$ cat src/rtl/traffic_ctrl_pkg.sv
// Shared light codes, phase/mode encodings and duration helpers for the
// two-road traffic-light controller.
package traffic_ctrl_pkg;

  localparam logic [1:0] LT_RED = 2'b00;
  localparam logic [1:0] LT_YEL = 2'b01;
  localparam logic [1:0] LT_GRN = 2'b11;

  localparam logic [6:0] DUR_MIN = 7'd1;
  localparam logic [6:0] DUR_MAX = 7'd99;

  typedef enum logic [1:0] {
    AG = 2'd0,
    AY = 2'd1,
    BG = 2'd2,
    BY = 2'd3
  } phase_e;

  typedef enum logic [1:0] {
    NORMAL = 2'd0,
    SET_G  = 2'd1,
    SET_Y  = 2'd2
  } mode_e;

  function automatic phase_e next_phase(input phase_e p);
    case (p)
      AG:      return AY;
      AY:      return BG;
      BG:      return BY;
      default: return AG;
    endcase
  endfunction

  // Edited durations wrap from the top of the range back to the bottom.
  function automatic logic [6:0] dur_inc(input logic [6:0] d);
    return (d >= DUR_MAX) ? DUR_MIN : d + 7'd1;
  endfunction

endpackage

$ cat src/rtl/traffic_ctrl_tick_gen.sv
// Seconds prescaler: free-running 0..TICK_DIV-1 counter with a full-second
// tick and a half-second strobe for the set-mode blink.
module tick_gen #(
  parameter int TICK_DIV = 50000000
) (
  input  logic clk,
  input  logic rst_n,
  input  logic clr,
  output logic tick,
  output logic half
);

  localparam int CW = $clog2(TICK_DIV);
  localparam logic [CW-1:0] LAST = CW'(TICK_DIV - 1);
  localparam logic [CW-1:0] MID  = CW'(TICK_DIV / 2 - 1);

  logic [CW-1:0] cnt_q, cnt_d;

  always_comb begin
    cnt_d = (cnt_q == LAST) ? '0 : cnt_q + CW'(1);
    if (clr) cnt_d = '0;
  end

  always_ff @(posedge clk or negedge rst_n) begin
    if (!rst_n) cnt_q <= '0;
    else        cnt_q <= cnt_d;
  end

  assign tick = (cnt_q == LAST);
  assign half = (cnt_q == MID) || (cnt_q == LAST);

endmodule

$ cat src/rtl/traffic_ctrl.sv
// Two-road traffic-light controller with a set mode for editing the green
// and yellow durations.
//   mode   | meaning
//   NORMAL | phases AG->AY->BG->BY advance on seconds ticks
//   SET_G  | phase frozen, inc_p edits green duration, en blinks
//   SET_Y  | phase frozen, inc_p edits yellow duration, en blinks
module traffic_ctrl
  import traffic_ctrl_pkg::*;
#(
  parameter int         TICK_DIV = 50000000,
  parameter logic [6:0] G_DEF    = 7'd9,
  parameter logic [6:0] Y_DEF    = 7'd3
) (
  input  logic       clk,
  input  logic       rst_n,
  input  logic       mode_p,
  input  logic       inc_p,
  output logic [1:0] light_a,
  output logic [1:0] light_b,
  output logic [1:0] set_light,
  output logic       en_set,
  output logic       en,
  output logic [6:0] remain
);

  mode_e      mode_q, mode_d;
  phase_e     phase_q, phase_d;
  logic [6:0] rem_q, rem_d, g_q, g_d, y_q, y_d;
  logic       en_q, en_d, clr, tick, half;
  logic [1:0] la_q, la_d, lb_q, lb_d, sl_q, sl_d;
  logic       es_q, es_d;
  logic [6:0] remain_q, remain_d;

  tick_gen #(.TICK_DIV(TICK_DIV)) u_tick_gen (
    .clk   (clk),
    .rst_n (rst_n),
    .clr   (clr),
    .tick  (tick),
    .half  (half)
  );

  always_comb begin
    mode_d  = mode_q;
    phase_d = phase_q;
    rem_d   = rem_q;
    g_d     = g_q;
    y_d     = y_q;
    en_d    = en_q;
    clr     = 1'b0;
    case (mode_q)
      NORMAL: begin
        if (mode_p) begin
          mode_d = SET_G;
          en_d   = 1'b1;
        end else if (tick) begin
          if (rem_q == 7'd1) begin
            phase_d = next_phase(phase_q);
            rem_d   = (phase_d == AG || phase_d == BG) ? g_q : y_q;
          end else begin
            rem_d = rem_q - 7'd1;
          end
        end
      end
      SET_G: begin
        if (mode_p) begin
          mode_d = SET_Y;
          en_d   = 1'b1;
        end else begin
          if (inc_p) g_d = dur_inc(g_q);
          if (half)  en_d = ~en_q;
        end
      end
      SET_Y: begin
        if (mode_p) begin
          // Leaving set mode restarts the cycle from a clean second boundary.
          mode_d  = NORMAL;
          phase_d = AG;
          rem_d   = g_q;
          clr     = 1'b1;
          en_d    = 1'b1;
        end else begin
          if (inc_p) y_d = dur_inc(y_q);
          if (half)  en_d = ~en_q;
        end
      end
      default: begin
        mode_d = NORMAL;
        en_d   = 1'b1;
      end
    endcase

    la_d     = (phase_d == AG) ? LT_GRN : (phase_d == AY) ? LT_YEL : LT_RED;
    lb_d     = (phase_d == BG) ? LT_GRN : (phase_d == BY) ? LT_YEL : LT_RED;
    sl_d     = (mode_d == SET_Y) ? LT_YEL : LT_GRN;
    es_d     = (mode_d != NORMAL);
    remain_d = (mode_d == SET_G) ? g_d : (mode_d == SET_Y) ? y_d : rem_d;
  end

  always_ff @(posedge clk or negedge rst_n) begin
    if (!rst_n) begin
      mode_q   <= NORMAL;
      phase_q  <= AG;
      rem_q    <= G_DEF;
      g_q      <= G_DEF;
      y_q      <= Y_DEF;
      en_q     <= 1'b1;
      la_q     <= LT_GRN;
      lb_q     <= LT_RED;
      sl_q     <= LT_GRN;
      es_q     <= 1'b0;
      remain_q <= G_DEF;
    end else begin
      mode_q   <= mode_d;
      phase_q  <= phase_d;
      rem_q    <= rem_d;
      g_q      <= g_d;
      y_q      <= y_d;
      en_q     <= en_d;
      la_q     <= la_d;
      lb_q     <= lb_d;
      sl_q     <= sl_d;
      es_q     <= es_d;
      remain_q <= remain_d;
    end
  end

  assign light_a   = la_q;
  assign light_b   = lb_q;
  assign set_light = sl_q;
  assign en_set    = es_q;
  assign en        = en_q;
  assign remain    = remain_q;

endmodule
$ cat config.mk
export PLATFORM = ihp-sg13g2
export DESIGN_NAME = traffic_ctrl
export DESIGN_NICKNAME = d
export VERILOG_FILES = /design/src/rtl/traffic_ctrl_pkg.sv /design/src/rtl/traffic_ctrl_tick_gen.sv /design/src/rtl/traffic_ctrl.sv
export SDC_FILE = /design/constraint.sdc
export NUM_CORES = 1
export LEC_CHECK = 0
export BUFFER_PORTS_ARGS = -buffer_cell sg13g2_buf_2
export CAP_MARGIN = 20
export CORE_ASPECT_RATIO = 1.2
export CORE_MARGIN = 20
export CORE_UTILIZATION = 61
export DETAILED_ROUTE_END_ITERATION = 16
export GPL_TIMING_DRIVEN = 0
export PLACE_DENSITY = 0.82
export SKIP_LAST_GASP = 1
export SYNTH_ARGS = -nofsm -noshare
export SYNTH_HDL_FRONTEND = slang
export SYNTH_SLANG_ARGS = --single-unit
$ cat constraint.sdc
create_clock -name clk -period 1.5 [get_ports clk]
set_input_delay 0.3 -clock clk [delete_from_list [all_inputs] [get_ports clk]]
set_output_delay 0.3 -clock clk [all_outputs]
set_load 0.02 [all_outputs]
==> impl_metrics.yaml <==
placed_design:
  port_buffers: 16
  place_area_um2: 7420
  routabilityCongestion: 0.475
  dp_hpwl_um: 10500
detailed_routing:
  dr.pass1.iters: 4
  via_per_inst: 6.78
  wirelength_um: 14700
  drcViolationCount: 0
  antenna_left: 0
  drt-wirelength-per-cell_um: 26.0
  drt_iter0_drc: 352
  via_count: 3849
setup_path:
  critPathRequiredTime_ps: 1710
  worst-path-buf-inv: 4
  cp_common_cell: "a221oi_1"
  critPathLaunchType: "flop"
  crit_chain: "buf_8, buf_2, inv_4, buf_1, nor3_2, nor4_1, a221oi_1, a221oi_1, a21o_1"
  worst-path-max-fanout: 8
  arrival_ps: 1680
  slowest_stage: "a221oi_1"
  path_class: "reg -> reg"
  cpPeakStageDelay_ps: 200
  critPathTopFamily: "compound AO/OA/AOI/OAI gates"
  worst_setup_path_end_kind: "flop"
clock_network:
  cts_tree: "built"
  max-clock-path-buffers: 2
  clockRootBuffer: "buf_4"
  clk_latency_ps: 330
  cts_buffers: 17
  clk_pin_slew_ps: 30
  ctsHoldBuffers: 0
  cts_max_level: 4
  clkSinkCount: 64
power:
  power.density_nw_per_um2: 801
  power_uw: 6600
  leakagePower_uw: 0.227
  max-vdd-ir-drop_mv: 7.29
synth:
  netlist.area_leader.share_pct: 44.2
  synthCells: 470
  synth-seq-cells: 64
  syn_area_um2: 7100
  synth.distinct_cells: 35
  synth.avg_cell_area_um2: 15.1
  seq_area_frac_synth_pct: 44.2
  synth_area_leader_cell: "dfrbpq_1"
  yosysWarnings: 1
  syn_nets: 474
  netlist_top_cells_area: "dfrbpq_1 (44%), nor2_1 (5.3%), xnor2_1 (4.7%)"
timing:
  drv_fanout: 1
  clock_skew_ps: 5.05
  slew_headroom_pct: 89.2
  tightest_slew_ps: 271
  min_period_ps: 1460
  holdWs_ps: 287
  slew_violations: 0
  finalCritPeriodShare_pct: 97.5
  fmax_mhz: 684
  finalHoldViolCount: 0
  rsz0062_at_grt: "true"
  setup_viol: 0
floorplanning:
  coreArea_um2: 11100
  rows: 30
  fp.dieW_um: 138
  start_util_pct: 63.9
  die_area_um2: 21900
  ioPinCount: 19
  die_y_um: 158
  tapCellCount: 0
grt:
  grt_antenna_before_repair: 0
  track_usage_pct: 9.04
  grt_max_degree: 17
  grt-ovfl-total: 0
  grt_pass1_vias: 3434
  grt_pass1_wl_um: 22000
cells_and_area:
  final_cell_mix: "buf_1 (73), nor2_1 (47), dfrbpq_1 (47), nand2_1 (35), o21ai_1 (34)"
  antenna_cells: 0
  layout_commonest_cell: "buf_1"
  area_delta_synth_final_pct: 16.2
  drive_gt1_share_pct: 17.8
  nFillCells: 504
  nets: 574
  final_cell_area_um2: 8250
run_status:
  violations: "fanout limit"
  status: "finished, violations left"
min_path:
  hold_path.class: "reg -> reg"
job:
  cap_violations: 0
-- path summary, 6_finish.rpt --
check	from	end	slack (ps)	cells past startpoint
hold / removal	en	en	290	1
min in group asynchronous	rst_n	rem_q[2]	310	2
setup / recovery	mode_q[1]	remain[4]	40	9
max in group asynchronous	rst_n	u_tick_gen.cnt_q[13]	600	4
hold reg to reg	en	en	290	1
setup reg to reg	mode_q[1]	remain[4]	40	9
-- cells in the mapped netlist, drive strengths merged --
cell / n
nand2: 37
a22oi: 11
nor2: 52
nor4: 9
or3: 2
o21ai: 34
and3: 3
xor2: 5
buf: 34
and4: 4
a221oi: 8
nand2b: 12
xnor2: 23
nor3: 22
mux2: 7
dfrbpq: 64
and2: 14
a21oi: 23
or4: 5
nor2b: 7
nand3: 17
nand3b: 7
or2: 9
inv: 36
a21o: 6
nand4: 18
tiehi: 1
-- metrics by stage --
stage | setup TNS (ps) | utilization (%) | setup WS [ps] | cells
2_1_floorplan | 0 | - | 144 | 470
3_3_place_gp | -51.3 | 65.2 | -29.4 | 486
3_5_place_dp | -3230 | 66.9 | -178 | 511
4_1_cts | 0 | 71.6 | 1.03 | 539
5_1_grt | -501 | 74.3 | -57.7 | 568
6_report | 0 | 74.3 | 37.1 | 568
-- layer usage --
metal	global-route usage [%]	wire [µm]	vias to the layer above
Metal1	-	-	1854
Metal2	26.5	7900	1769
Metal3	11.5	5330	218
Metal4	0.506	1490	8
Metal5	0	32	-
-- final cells by class --
type	instances	area, µm²	area share [%]
Buffer	32	319	3.87
Clock buffer	17	392	4.75
Inverter	36	205	2.49
Multi-Input combinational cell	335	3460	42.0
Sequential cell	64	3170	38.4
Tie cell	1	7.26	0.0880
Timing Repair Buffer	83	695	8.43
-- where the power goes --
group          switching [µW]  internal (µW)  total (µW)
combinational            1280            848        2130
clock                     463            802        1260
sequential                207           3000        3210
total                    1950           4660        6600
-- timing repair --
action,in CTS,in global routing
endpoints found under the setup margin,28,34
setup buffers,11,31
gates resized for setup,10,34
pin swaps,6,22
-- logic make-up after synthesis --
family | count (synthesis) | share of synthesized area [%]
multiplexers | 7 | 1.79
buffers and inverters | 70 | 8.03
AND/OR/NAND/NOR | 218 | 28.5
other | 1 | 0.102
XOR/XNOR | 28 | 5.73
flip-flops | 64 | 44.2
AO/OA/AOI/OAI | 82 | 11.7
-- registers in the layout, summed over array words and instances, names as in the netlist --
| signal | cells |
|---|---|
| light_b | 2 |
| remain | 7 |
| y_q | 7 |
| mode_q | 2 |
| rem_q | 7 |
| phase_q | 1 |
| set_light | 1 |
| en | 1 |
| u_tick_gen.cnt_q | 26 |
| g_q | 7 |
| en_set | 1 |
| light_a | 2 |
Note: power is estimated with default switching activity, not from simulation.
